<file path="src/rtl/video_pkg.sv">
// rtl/video_pkg.sv - shared types and constants for the raster timing generator
package video_pkg;

  typedef enum logic [1:0] {
    ST_ACTIVE = 2'd0,
    ST_FRONT  = 2'd1,
    ST_SYNC   = 2'd2,
    ST_BACK   = 2'd3
  } axis_state_t;

  localparam int H_ACTIVE_1080P = 1920;
  localparam int H_FRONT_1080P  = 88;
  localparam int H_SYNC_1080P   = 44;
  localparam int H_BACK_1080P   = 148;
  localparam int V_ACTIVE_1080P = 1080;
  localparam int V_FRONT_1080P  = 4;
  localparam int V_SYNC_1080P   = 5;
  localparam int V_BACK_1080P   = 36;

  localparam logic [23:0] RGB_WHITE   = 24'hFFFFFF;
  localparam logic [23:0] RGB_YELLOW  = 24'hFFFF00;
  localparam logic [23:0] RGB_CYAN    = 24'h00FFFF;
  localparam logic [23:0] RGB_GREEN   = 24'h00FF00;
  localparam logic [23:0] RGB_MAGENTA = 24'hFF00FF;
  localparam logic [23:0] RGB_RED     = 24'hFF0000;
  localparam logic [23:0] RGB_BLUE    = 24'h0000FF;
  localparam logic [23:0] RGB_BLACK   = 24'h000000;
  localparam logic [23:0] RGB_GRID_BG = 24'h000040;

  localparam int DVH_DE = 2;
  localparam int DVH_VS = 1;
  localparam int DVH_HS = 0;
  localparam int VHB_V  = 1;
  localparam int VHB_H  = 0;

  function automatic logic [23:0] bar_colour(input logic [2:0] idx);
    case (idx)
      3'd0:    return RGB_WHITE;
      3'd1:    return RGB_YELLOW;
      3'd2:    return RGB_CYAN;
      3'd3:    return RGB_GREEN;
      3'd4:    return RGB_MAGENTA;
      3'd5:    return RGB_RED;
      3'd6:    return RGB_BLUE;
      default: return RGB_BLACK;
    endcase
  endfunction

endpackage

</file>
<file path="src/rtl/video_tim_axis.sv">
// rtl/video_tim_axis.sv - one timing axis: ACTIVE/FRONT/SYNC/BACK walker with in-state counter
module video_tim_axis
  import video_pkg::*;
#(
  parameter int ACTIVE = 1920,
  parameter int FRONT  = 88,
  parameter int SYNC   = 44,
  parameter int BACK   = 148,
  parameter int W      = 12
) (
  input  logic        clk_i,
  input  logic        rst_i,
  input  logic        step_i,
  output axis_state_t state_o,
  output logic [W-1:0] pos_o,
  output logic        last_o
);

  axis_state_t  state_q;
  logic [W-1:0] cnt_q;
  logic [W-1:0] len_m1;

  always_comb begin
    case (state_q)
      ST_ACTIVE: len_m1 = W'(ACTIVE - 1);
      ST_FRONT:  len_m1 = W'(FRONT - 1);
      ST_SYNC:   len_m1 = W'(SYNC - 1);
      default:   len_m1 = W'(BACK - 1);
    endcase
  end

  always_ff @(posedge clk_i) begin
    if (rst_i) begin
      state_q <= ST_ACTIVE;
      cnt_q   <= '0;
    end else if (step_i) begin
      if (cnt_q == len_m1) begin
        cnt_q <= '0;
        case (state_q)
          ST_ACTIVE: state_q <= ST_FRONT;
          ST_FRONT:  state_q <= ST_SYNC;
          ST_SYNC:   state_q <= ST_BACK;
          default:   state_q <= ST_ACTIVE;
        endcase
      end else begin
        cnt_q <= cnt_q + W'(1);
      end
    end
  end

  assign state_o = state_q;
  assign pos_o   = cnt_q;
  assign last_o  = (state_q == ST_BACK) && (cnt_q == len_m1);

endmodule

</file>
<file path="src/rtl/video_timing_gen.sv">
// rtl/video_timing_gen.sv - CEA-861 raster timing, sync encoding and built-in test pattern
module video_timing_gen
  import video_pkg::*;
#(
  parameter int H_ACTIVE = H_ACTIVE_1080P,
  parameter int H_FRONT  = H_FRONT_1080P,
  parameter int H_SYNC   = H_SYNC_1080P,
  parameter int H_BACK   = H_BACK_1080P,
  parameter int V_ACTIVE = V_ACTIVE_1080P,
  parameter int V_FRONT  = V_FRONT_1080P,
  parameter int V_SYNC   = V_SYNC_1080P,
  parameter int V_BACK   = V_BACK_1080P,
  parameter bit SYNC_POL = 1'b1
) (
  input  logic        clk_i,
  input  logic        rst_i,
  input  logic        cen_i,
  input  logic [1:0]  pattern_sel_i,
  output logic [1:0]  vh_blank_o,
  output logic [2:0]  dvh_sync_o,
  output logic [11:0] h_pos_o,
  output logic [10:0] v_pos_o,
  output logic        sof_o,
  output logic [23:0] vid_rgb_o
);

  localparam int BAR_W = H_ACTIVE / 8;
  localparam bit PARAMS_OK = (H_ACTIVE >= 1) && (H_FRONT >= 1) && (H_SYNC >= 1) && (H_BACK >= 1) &&
                             (V_ACTIVE >= 1) && (V_FRONT >= 1) && (V_SYNC >= 1) && (V_BACK >= 1) &&
                             (H_ACTIVE % 8 == 0);

  axis_state_t h_state, v_state;
  logic [11:0] h_cnt;
  logic [10:0] v_cnt;
  logic        h_last, v_last;

  logic        h_act, v_act, de;
  logic [11:0] h_pix;
  logic [10:0] v_pix;
  logic [2:0]  bar_idx;
  logic [23:0] rgb_d;

  logic [1:0]  vh_blank_q;
  logic [2:0]  dvh_sync_q;
  logic [11:0] h_pos_q;
  logic [10:0] v_pos_q;
  logic        sof_q;
  logic [23:0] rgb_q;
  logic        first_pix_q;

  video_tim_axis #(
    .ACTIVE(H_ACTIVE), .FRONT(H_FRONT), .SYNC(H_SYNC), .BACK(H_BACK), .W(12)
  ) u_h_axis (
    .clk_i  (clk_i),
    .rst_i  (rst_i),
    .step_i (cen_i),
    .state_o(h_state),
    .pos_o  (h_cnt),
    .last_o (h_last)
  );

  video_tim_axis #(
    .ACTIVE(V_ACTIVE), .FRONT(V_FRONT), .SYNC(V_SYNC), .BACK(V_BACK), .W(11)
  ) u_v_axis (
    .clk_i  (clk_i),
    .rst_i  (rst_i),
    .step_i (cen_i & h_last),
    .state_o(v_state),
    .pos_o  (v_cnt),
    .last_o (v_last)
  );

  always_comb begin
    h_act = (h_state == ST_ACTIVE);
    v_act = (v_state == ST_ACTIVE);
    de    = h_act & v_act;
    h_pix = h_act ? h_cnt : '0;
    v_pix = v_act ? v_cnt : v_pos_q;
    // bar index by threshold compares against constant bar edges
    bar_idx = 3'd0;
    for (int k = 1; k < 8; k++) begin
      if (int'(h_pix) >= k * BAR_W) bar_idx = bar_idx + 3'd1;
    end
    rgb_d = RGB_BLACK;
    if (de) begin
      case (pattern_sel_i)
        2'd0:    rgb_d = bar_colour(bar_idx);
        2'd1:    rgb_d = (h_pix[5:0] == 6'd0 || v_pix[5:0] == 6'd0) ? RGB_WHITE : RGB_GRID_BG;
        2'd2:    rgb_d = {3{h_pix[10:3]}};
        default: rgb_d = RGB_BLACK;
      endcase
    end
  end

  // first_pix_q marks that the axis FSMs currently sit on pixel (0,0)
  always_ff @(posedge clk_i) begin
    if (rst_i) begin
      vh_blank_q  <= 2'b11;
      dvh_sync_q  <= {1'b0, ~SYNC_POL, ~SYNC_POL};
      h_pos_q     <= '0;
      v_pos_q     <= '0;
      sof_q       <= 1'b0;
      rgb_q       <= '0;
      first_pix_q <= 1'b1;
    end else if (cen_i) begin
      vh_blank_q[VHB_V]  <= ~v_act;
      vh_blank_q[VHB_H]  <= ~h_act;
      dvh_sync_q[DVH_DE] <= de;
      dvh_sync_q[DVH_VS] <= (v_state == ST_SYNC) ? SYNC_POL : ~SYNC_POL;
      dvh_sync_q[DVH_HS] <= (h_state == ST_SYNC) ? SYNC_POL : ~SYNC_POL;
      h_pos_q            <= h_pix;
      v_pos_q            <= v_pix;
      sof_q              <= first_pix_q;
      rgb_q              <= rgb_d;
      first_pix_q        <= h_last & v_last;
    end
  end

  always_ff @(posedge clk_i) begin
    assert (PARAMS_OK);
  end

  assign vh_blank_o = vh_blank_q;
  assign dvh_sync_o = dvh_sync_q;
  assign h_pos_o    = h_pos_q;
  assign v_pos_o    = v_pos_q;
  assign sof_o      = sof_q;
  assign vid_rgb_o  = rgb_q;

endmodule
</file>
<file path="config.mk">
export PLATFORM = ihp-sg13g2
export DESIGN_NAME = video_timing_gen
export DESIGN_NICKNAME = d
export VERILOG_FILES = /design/src/rtl/video_pkg.sv /design/src/rtl/video_tim_axis.sv /design/src/rtl/video_timing_gen.sv
export SDC_FILE = /design/constraint.sdc
export NUM_CORES = 1
export LEC_CHECK = 0
export BUFFER_PORTS_ARGS = -buffer_cell sg13g2_buf_2
export CAP_MARGIN = 20
export CORE_MARGIN = 20
export CORE_UTILIZATION = 25
export DETAILED_ROUTE_END_ITERATION = 12
export GPL_TIMING_DRIVEN = 0
export PLACE_DENSITY_LB_ADDON = 0.2
export SLEW_MARGIN = 20
export SYNTH_ARGS = -nofsm -noshare
export SYNTH_HDL_FRONTEND = slang
export SYNTH_SLANG_ARGS = --single-unit
</file>
<file path="constraint.sdc">
create_clock -name clk_i -period 1.45 [get_ports clk_i]
set_input_delay 0.29 -clock clk_i [delete_from_list [all_inputs] [get_ports clk_i]]
set_output_delay 0.29 -clock clk_i [all_outputs]
set_load 0.05 [all_outputs]
</file>
==> run summary, run 1 <==
PortBufs = 57
RSZ-0062 raised after global routing = true
Clock root cell = buf_8
Routed Metal2 length = 8890 um
DRC = 0
Top post-synthesis cells by area = dfrbpq_1 54%, nand2_1 8.2%, a21oi_1 4.7%
Seq/Total Area, Yosys = 0.542
Antenna violations before repair = 0
Io pins = 58
Row Count = 44
Slew margin rel. = 0.875
FMAX = 703 MHz
GR Util All Layers = 0.0509
Setup CP Type = reg2reg
Clock Skews = 0.00765 ns
Worst VDD drop = 4500 uV
Die area = 0.0446 mm^2
Worst skew pair latency = 0.30 ns
Drt first pass iters = 4
Final #Nets = 664
Ys Warns = 1
Top Layer Used = Metal5
Slew Viols, Final = 0
Routed via count = 3702
Post-Route WL = 16900 um
Synth area leader = dfrbpq_1
Hold Path Class = reg2reg
Synth-to-Final Area Change = 36.0%
Antenna diodes = 0
Fin. Hold Viols = 0
Post-DP HPWL = 13000 um
Leak = 1200 nW
CTS tree = built
Post-Syn Area per Cell = 16.4 um^2
First-pass GRT wire length = 25600 um
GRT overflow = 0
Register bit total from synthesis = 81
GP Congestion = 0.476
CP endpoint kind = flop
Antenna viol nets, final = 0
Top FF cell, synth = dfrbpq_1
Tmin final = 1.42 ns
Most common cell after layout, fill and taps aside = nand2_1
Clock transition at the registers of the reported paths = 0.03 ns
Initial core utilization = 0.258
Outcome = finished with violations
CP max FO = 7
# Taps = 0
Final setup violation count = 0
Crit share post-route = 0.980
Max Root-Sink Buffers = 2
Setup crit start kind = flop
Die Wd = 211 um
Hold depth = 2
Crit path DAT = 1.59 ns
Req. time, crit path = 1.62 ns
Metal4 Routed Length = 240 um
Pwr Total = 5.84 mW
Failing checks = max-fanout violations
Post-Syn Area = 0.00732 mm^2
P per Cell Area = 586 mW/mm^2
Register-to-Register Path Depth = 11
Die H = 211 um
DRT iter0 DRCs = 157
WL Metal3 = 7720 um
Max-cap violation count = 0
Via/cell ratio = 5.51
Hold slack = 0.278 ns
Num CTS Buffers = 17
H-tree depth = 4
Vias in the first global route = 3761
Drt wl/cell = 25.1 um
Share of cells above drive strength 1 = 0.174
Share of the synthesized area in the top cell type = 0.542
Unique masters post-synth = 32
Clock sink count = 81
Max-fanout violation count = 1
Tightest Pin Transition = 0.314 ns
Syn Inst Count = 446
Core ar. = 0.0284 mm^2
Most frequent cells in the layout = 82 x nand2_1, 81 x dfrbpq_1, 81 x tiehi
Largest net degree at the start of global routing = 17
## worst max-delay path, stage by stage, from the launching register on
cell and delay, ns:
dfrbpq_1 0.19, buf_8 0.08, buf_16 0.06, and2_1 0.09, nand3_1 0.11, a221oi_1 0.17
buf_2 0.14, buf_8 0.08, buf_16 0.07, nand4_1 0.12, xor2_1 0.12, nor2_1 0.07
## synth_stat cells (7+ instances only)
library cell and number:
nand2_1 83, dfrbpq_1 81, nor2_1 43, a21oi_1 38, o21ai_1 26, nand3_1 24
buf_1 22, a22oi_1 20, xor2_1 14, and2_1 12, inv_1 11, xnor2_1 9
nor4_1 7
## worst paths after layout
kind         slack [ns]                 to         startpoint
min reg2reg        0.28      vid_rgb_o[23]      vid_rgb_o[23]
max                0.03  u_v_axis.pos_o[5]  u_h_axis.pos_o[4]
max reg2reg        0.03  u_v_axis.pos_o[5]  u_h_axis.pos_o[4]
min                0.28      vid_rgb_o[23]      vid_rgb_o[23]
## cell type report
cell class                      count  area (um^2)
Timing Repair Buffer              114         1140
Multi-Input combinational cell    325         3110
Sequential cell                    81         3970
Tie cell                           81          588
Inverter                           11         59.9
Clock buffer                       17          749
Clock inverter                     15         81.6
Fill cell                        1871        18500
Buffer                             28          265
## per-stage QoR
stage | cell area, um^2 | util | cells | TNS, ns | setup WS [ns]
after global routing | 9960 | 0.350 | 672 | -0.587 | -0.0754
after CTS | 9680 | 0.341 | 658 | 0 | 0.00202
after floorplan | 7900 | - | 526 | 0 | 0.162
after detailed placement | 8620 | 0.303 | 611 | -15.78 | -0.410
after global placement | 8420 | 0.296 | 583 | -4.36 | -0.197
final | 9960 | 0.350 | 672 | 0 | 0.0284
## sequential cells by signal, summed over array words and instances (netlist names)
register / flops
h_pos_o: 12
vh_blank_o: 2
u_h_axis.state_o: 2
vid_rgb_o: 24
v_pos_o: 11
u_v_axis.state_o: 2
u_v_axis.pos_o: 11
first_pix_q: 1
sof_o: 1
u_h_axis.pos_o: 12
dvh_sync_o: 3
## logic make-up (layout without fill, tap and decap cells)
| logic type | count (synthesis) | count (layout) | synth area share |
|---|---|---|---|
| AO/OA/AOI/OAI | 92 | 92 | 0.123 |
| XOR/XNOR | 23 | 23 | 0.0456 |
| buffers and inverters | 39 | 185 | 0.0409 |
| flip-flops | 81 | 81 | 0.542 |
| multiplexers | 4 | 4 | 0.00991 |
| other | 1 | 81 | 0.000991 |
| AND/OR/NAND/NOR | 206 | 206 | 0.237 |
## where the power goes
part           switching [mW]  internal, mW
Sequential             0.0227          3.09
Combinational           0.211        0.0779
Clock                   0.756          1.68
Total                   0.991          4.85
## routing by layer
metal / track usage / vias up
Metal5: 0 / -
Metal4: 0 / 2
Metal3: 0.0849 / 69
Metal2: 0.123 / 1681
Metal1: - / 1950
## what timing repair did
| item | CTS | global route |
|---|---|---|
| endpoints found under the setup margin | 48 | 57 |
| setup buffers | 16 | 15 |
| hold buffers | 0 | 0 |
| gates cloned | 0 | 0 |
| pin swaps | 9 | 12 |
| endpoints found under the hold margin | 0 | 0 |
| resized for setup | 21 | 23 |
Power figures use the tool's default switching activity.
==> run 2: changes to the inputs <==
Settings changed: ABC_AREA set to 1.
==> run 2 against run 1 <==
The run still ends with max-fanout violations unresolved; fmax grew 6.4%; sequential power grew 1%; count of clock-buffer cells in the layout is the same; final area grew 3.7%; core utilization shrank 2.0 points; clock skew shrank 0.0026 ns; sequential cell count is the same; cell count grew 14%; global-route usage grew 0.30 points; register-to-register slack gained 0.09 ns; critical path depth shrank 1; via count grew 11%.
==> run summary, run 2 <==
Outcome = finished with violations
Failing checks = max-fanout violations
Clock transition at the registers of the reported paths = 0.03 ns
Ys Warns = 1
GRT overflow = 0
FMAX = 749 MHz
GR Util All Layers = 0.0540
Routed Metal2 length = 10100 um
Power share of the clock group = 0.409
Vias in the first global route = 4287
Req. time, crit path = 1.62 ns
Die H = 220 um
Placed cell area = 0.00932 mm^2
Crit share post-route = 0.921
Switching share of total power = 0.187
Fin. Hold Viols = 0
CP endpoint kind = flop
PortBufs = 55
Antenna violations before repair = 0
Clock sink count = 81
Io pins = 58
Tmin final = 1.34 ns
Top post-synthesis cells by area = dfrbpq_1 49%, nand2_1 12%, a21oi_1 8.6%
Tightest Pin Transition = 0.249 ns
Switching Power = 1.13 mW
CP max FO = 8
Post-Syn Area = 0.00808 mm^2
WL Metal3 = 8120 um
Largest register FFs = 24
First-pass GRT wire length = 28900 um
H-tree depth = 4
Max-cap violation count = 0
Core ar. = 0.0312 mm^2
GP Congestion = 0.510
Clock Skews = 0.00506 ns
RSZ-0062 raised after global routing = false
Count leader, synth = nand2_1
Seq/Total Area, Yosys = 0.491
Most frequent cells after synthesis = 135 x nand2_1, 81 x dfrbpq_1, 77 x a21oi_1, 61 x nor2_1, 39 x inv_1
Syn Inst Count = 564
Internal Power = 4.91 mW
Routed via count = 4107
Sequential power share = 0.521
DRC = 0
Slew margin rel. = 0.901
Top FF cell, synth = dfrbpq_1
Antenna diodes = 0
Leak = 1340 nW
Via/cell ratio = 5.37
Num CTS Buffers = 17
Comb pwr share = 0.070
Unique masters post-synth = 28
Max-fanout violation count = 1
Drt first pass iters = 4
Post-Route WL = 19000 um
Max Root-Sink Buffers = 2
Clock root cell = buf_8
Setup CP Type = reg2reg
Design area = 0.0103 mm^2
CP max stage delay = 0.23 ns
Most common cell after layout, fill and taps aside = nand2_1
Antenna viol nets, final = 0
P per Cell Area = 585 mW/mm^2
Die area = 0.0483 mm^2
Hold slack = 0.295 ns
Post-Syn Area per Cell = 14.3 um^2
Critical-path top delay cell = dfrbpq_1
Row Count = 46
DRT iter0 DRCs = 227
Final #Nets = 757
Synth-to-Final Area Change = 27.9%
Share of cells above drive strength 1 = 0.186
Largest net degree at the start of global routing = 17
Register bit total from synthesis = 81
Worst skew pair latency = 0.30 ns
Metal4 Routed Length = 762 um
# Taps = 0
CTS tree = built
Crit path DAT = 1.51 ns
Drt wl/cell = 24.8 um
Die Wd = 220 um
Post-CTS Hold Fix Bufs = 0
Post-DP HPWL = 15300 um
Share of the synthesized area in the top cell type = 0.491
Worst VDD drop = 9760 uV
Worst path cell trace = nor2_2 -> buf_2 -> buf_4 -> nand2_2 -> o21ai_1 -> a21oi_1 -> nand2_2 -> nand2_1 -> nand2_1 -> a21oi_1
Synth area leader = dfrbpq_1
Final setup violation count = 0
Slew Viols, Final = 0
Setup crit start kind = flop
Hold Path Class = in2reg
Most frequent cells in the layout = 133 x nand2_1, 81 x tiehi, 80 x dfrbpq_1
Initial core utilization = 0.259
run 2: cell count changes after synthesis, moves of 18 or more:
cell     before  now
nor2_1       43   61
inv_1        11   39
a21oi_1      38   77
a22oi_1      20    2
nor3_1        3   30
nand2_1      83  135
run 2: layer usage:
metal   GRT usage  part of all wire
Metal3     0.0857              0.43
Metal4   0.000275             0.040
Metal5          0          0.000053
Metal2      0.135              0.53
run 2: repair_timing:
item | 4_1_cts | 5_1_grt
pin swaps | 3 | 4
resized for setup | 12 | 8
setup buffers | 3 | 9
endpoints found under the setup margin | 30 | 50
run 2: cells by family (layout without fill, tap and decap cells):
| kind of cell | count (synthesis) | count (layout) | share of synthesized area |
|---|---|---|---|
| and+or+nand+nor | 285 | 285 | 0.286 |
| AOI/OAI and AO/OA | 114 | 114 | 0.129 |
| buffers and inverters | 74 | 195 | 0.0773 |
| xor gates and xnor gates | 9 | 9 | 0.0162 |
| DFF | 81 | 81 | 0.491 |
| other | 1 | 81 | 0.000899 |
run 2: worst paths after layout:
check | start | cells after the start | to | slack [ns]
max | u_h_axis.state_o[0] | 10 | vid_rgb_o[23] | 0.11
max reg2reg | u_h_axis.state_o[0] | 10 | vid_rgb_o[23] | 0.11
min | rst_i | 2 | u_v_axis.state_o[0] | 0.29
min reg2reg | vid_rgb_o[22] | 2 | vid_rgb_o[22] | 0.31
run 2: area by class of cell:
class | instances | area [um^2]
clock buffer | 17 | 749
inverter | 46 | 288
sequential | 81 | 3970
tie | 81 | 588
timing repair buffer | 89 | 789
multi-input combinational | 408 | 3530
clock inverter | 15 | 81.6
fill | 2136 | 20900
buffer | 28 | 336
run 2: worst max-delay path, delay by kind of cell, from the launching register on:
kind / cells / cell delay [ns]
AOI/OAI and AO/OA: 3 / 0.29
buffers and inverters: 2 / 0.25
and+or+nand+nor: 5 / 0.43
DFF: 1 / 0.23
run 2: stage by stage:
| stage | setup TNS [ns] | cells | setup WS [ns] | utilization | power, mW |
|---|---|---|---|---|---|
| CTS | 0 | 756 | 0.00620 | 0.328 | 6.11 |
| global route | 0 | 765 | 0.000463 | 0.331 | 6.25 |
| global placement | -0.831 | 699 | -0.0617 | 0.293 | 3.58 |
| finish | 0 | 765 | 0.115 | 0.331 | 6.05 |
| floorplan | 0 | 644 | 0.297 | - | 3.45 |
| detailed placement | -6.84 | 721 | -0.344 | 0.298 | 3.60 |
run 2: power by group through the flow:
| stage | Sequential, mW | Combinational (mW) | Clock, mW |
|---|---|---|---|
| after CTS | 3.15 | 0.428 | 2.54 |
| final | 3.15 | 0.422 | 2.47 |
| after global placement | 3.17 | 0.403 | 0 |
| after detailed placement | 3.18 | 0.421 | 0 |
| after floorplan | 3.29 | 0.157 | 0 |
| after global routing | 3.16 | 0.468 | 2.62 |
==> run 3: changes to the inputs <==
Settings changed: HOLD_SLACK_MARGIN set to 0.02.
Clock period 1.45 ns to 1.34 ns, I/O delays scaled along.
==> run 3 against run 2 <==
The run still ends with max-fanout violations unresolved; final area increased by 3.2%; combinational power up 12%; highest routed layer unchanged; count of clock-buffer cells in the layout stayed put; sequential cell count unchanged; setup slack got worse by 0.047 ns; clock power up 8.1%; routed wire length up 1.3%; cell count increased by 2.0%.
==> run summary, run 3 (synthesis results as in run 2) <==
Final #Nets = 772
Slew margin rel. = 0.884
GR Util All Layers = 0.0540
GP Congestion = 0.510
Tightest Pin Transition = 0.290 ns
Final setup violation count = 0
Row Count = 46
Final core utilization = 0.342
Routed via count = 4179
Req. time, crit path = 1.51 ns
Clock root cell = buf_8
Clock transition at the registers of the reported paths = 0.03 ns
Hold Path Class = in2reg
CP max stage delay = 0.21 ns
Drt wl/cell = 24.7 um
Max-fanout violation count = 1
CP max FO = 8
Post-Route WL = 19200 um
Die area = 0.0483 mm^2
Core ar. = 0.0312 mm^2
CTS tree = built
Slew Viols, Final = 0
Io pins = 58
Setup CP Type = reg2reg
Crit share post-route = 0.949
Num CTS Buffers = 17
H-tree depth = 4
Hold depth = 2
CP endpoint kind = flop
Placed cell area = 0.00932 mm^2
Synth-to-Final Area Change = 32.0%
Leak = 1330 nW
PortBufs = 55
Buffers & Inverters on Critical Path = 1
WL Metal3 = 8150 um
P per Cell Area = 614 mW/mm^2
Failing checks = max-fanout violations
GRT overflow = 0
# Taps = 0
Largest register FFs = 24
Max Root-Sink Buffers = 2
WP depth = 11
First-pass GRT wire length = 28900 um
Antenna violations before repair = 0
Critical-path top delay cell = dfrbpq_2
Clock Skews = 0.00481 ns
Antenna viol nets, final = 0
RSZ-0062 raised after global routing = true
Crit path DAT = 1.44 ns
Max-cap violation count = 0
Drt first pass iters = 4
Most frequent cells in the layout = 112 x nand2_1, 81 x tiehi, 74 x dfrbpq_1
Die H = 220 um
Worst skew pair latency = 0.30 ns
Die Wd = 220 um
Worst VDD drop = 7810 uV
Outcome = finished with violations
Post-DP HPWL = 15300 um
Fillers = 2122
FMAX = 786 MHz
Clock sink count = 81
Metal4 Routed Length = 667 um
Largest net degree at the start of global routing = 17
Worst path cell trace = nor2_2 -> buf_2 -> nand2_2 -> nor2_1 -> nand2_2 -> and2_1 -> nand2_1 -> nand2_2 -> nand2_2 -> nand2_1 -> a21oi_1
Tmin final = 1.27 ns
Routed Metal2 length = 10400 um
Share of cells above drive strength 1 = 0.237
Setup TNS = 0 ns
Design area = 0.0107 mm^2
Register-to-Register Path Depth = 11
Initial core utilization = 0.259
Antenna diodes = 0
Hold slack = 0.273 ns
Via/cell ratio = 5.36
DRC = 0
DRT iter0 DRCs = 182
Setup crit start kind = flop
Crit path max-delay family = simple AND/OR/NAND/NOR gates
Most common cell after layout, fill and taps aside = nand2_1
Critical Path Most Common Cell = nand2_2
Fin. Hold Viols = 0
Vias in the first global route = 4325
run 3: changes by cell type in the layout (fill, tap and decap cells not counted), moves of 3 or more:
| cell | delta |
|---|---|
| nand2_1 | -21 |
| a21oi_1 | -4 |
| nor3_1 | -3 |
| nor2_1 | -4 |
| dfrbpq_1 | -6 |
| nor3_2 | +3 |
| nor2_2 | +4 |
| dfrbpq_2 | +6 |
| buf_1 | +13 |
| inv_1 | -3 |
| nand2_2 | +21 |
| inv_2 | +3 |
| a21oi_2 | +4 |
run 3: power by group:
part	switching (mW)	internal, mW
clock	0.844	1.82
sequential	0.0361	3.37
combinational	0.341	0.130
total	1.22	5.32
run 3: worst paths after layout:
path                       start                  end  slack (ns)
max reg2reg  u_h_axis.state_o[1]        vid_rgb_o[23]        0.07
max          u_h_axis.state_o[1]        vid_rgb_o[23]        0.07
min reg2reg        vid_rgb_o[22]        vid_rgb_o[22]        0.31
min                        rst_i  u_v_axis.state_o[0]        0.27
run 3: repair_timing:
action | 4_1_cts | 5_1_grt
pin swaps | 6 | 17
setup buffers | 10 | 18
gates resized for setup | 19 | 49
setup endpoints to repair | 44 | 53
hold buffers | 0 | 0
run 3: through the flow:
step | worst slack, ns | power [mW] | instances
2_1_floorplan | 0.187 | 3.73 | 644
3_3_place_gp | -0.150 | 3.87 | 699
3_5_place_dp | -0.432 | 3.89 | 721
4_1_cts | 0.00293 | 6.62 | 763
5_1_grt | -0.0312 | 6.77 | 780
6_report | 0.0679 | 6.55 | 780
run 3: final cells by class:
cell class                      instances  area, um^2  area share
Clock buffer                           17         749      0.0703
Timing Repair Buffer                  104         958      0.0899
Clock inverter                         15        81.6     0.00766
Buffer                                 28         350      0.0328
Tie cell                               81         588      0.0551
Multi-Input combinational cell        408        3660       0.343
Inverter                               46         294      0.0276
Sequential cell                        81        3980       0.373
run 3: worst register-to-register path: stages, from the launching register on:
cell and delay (ns):
dfrbpq_2 0.21, nor2_2 0.10, buf_2 0.11, nand2_2 0.08, nor2_1 0.11, nand2_2 0.07
and2_1 0.08, nand2_1 0.04, nand2_2 0.13, nand2_2 0.06, nand2_1 0.07, a21oi_1 0.08
run 3: per-layer routing:
layer / track usage / up-vias / part of all wire
Metal2: 0.135 / 1858 / 0.54
Metal5: 0 / - / 0.00031
Metal4: 0.00119 / 2 / 0.035
Metal3: 0.0851 / 96 / 0.42
Metal1: - / 2223 / -
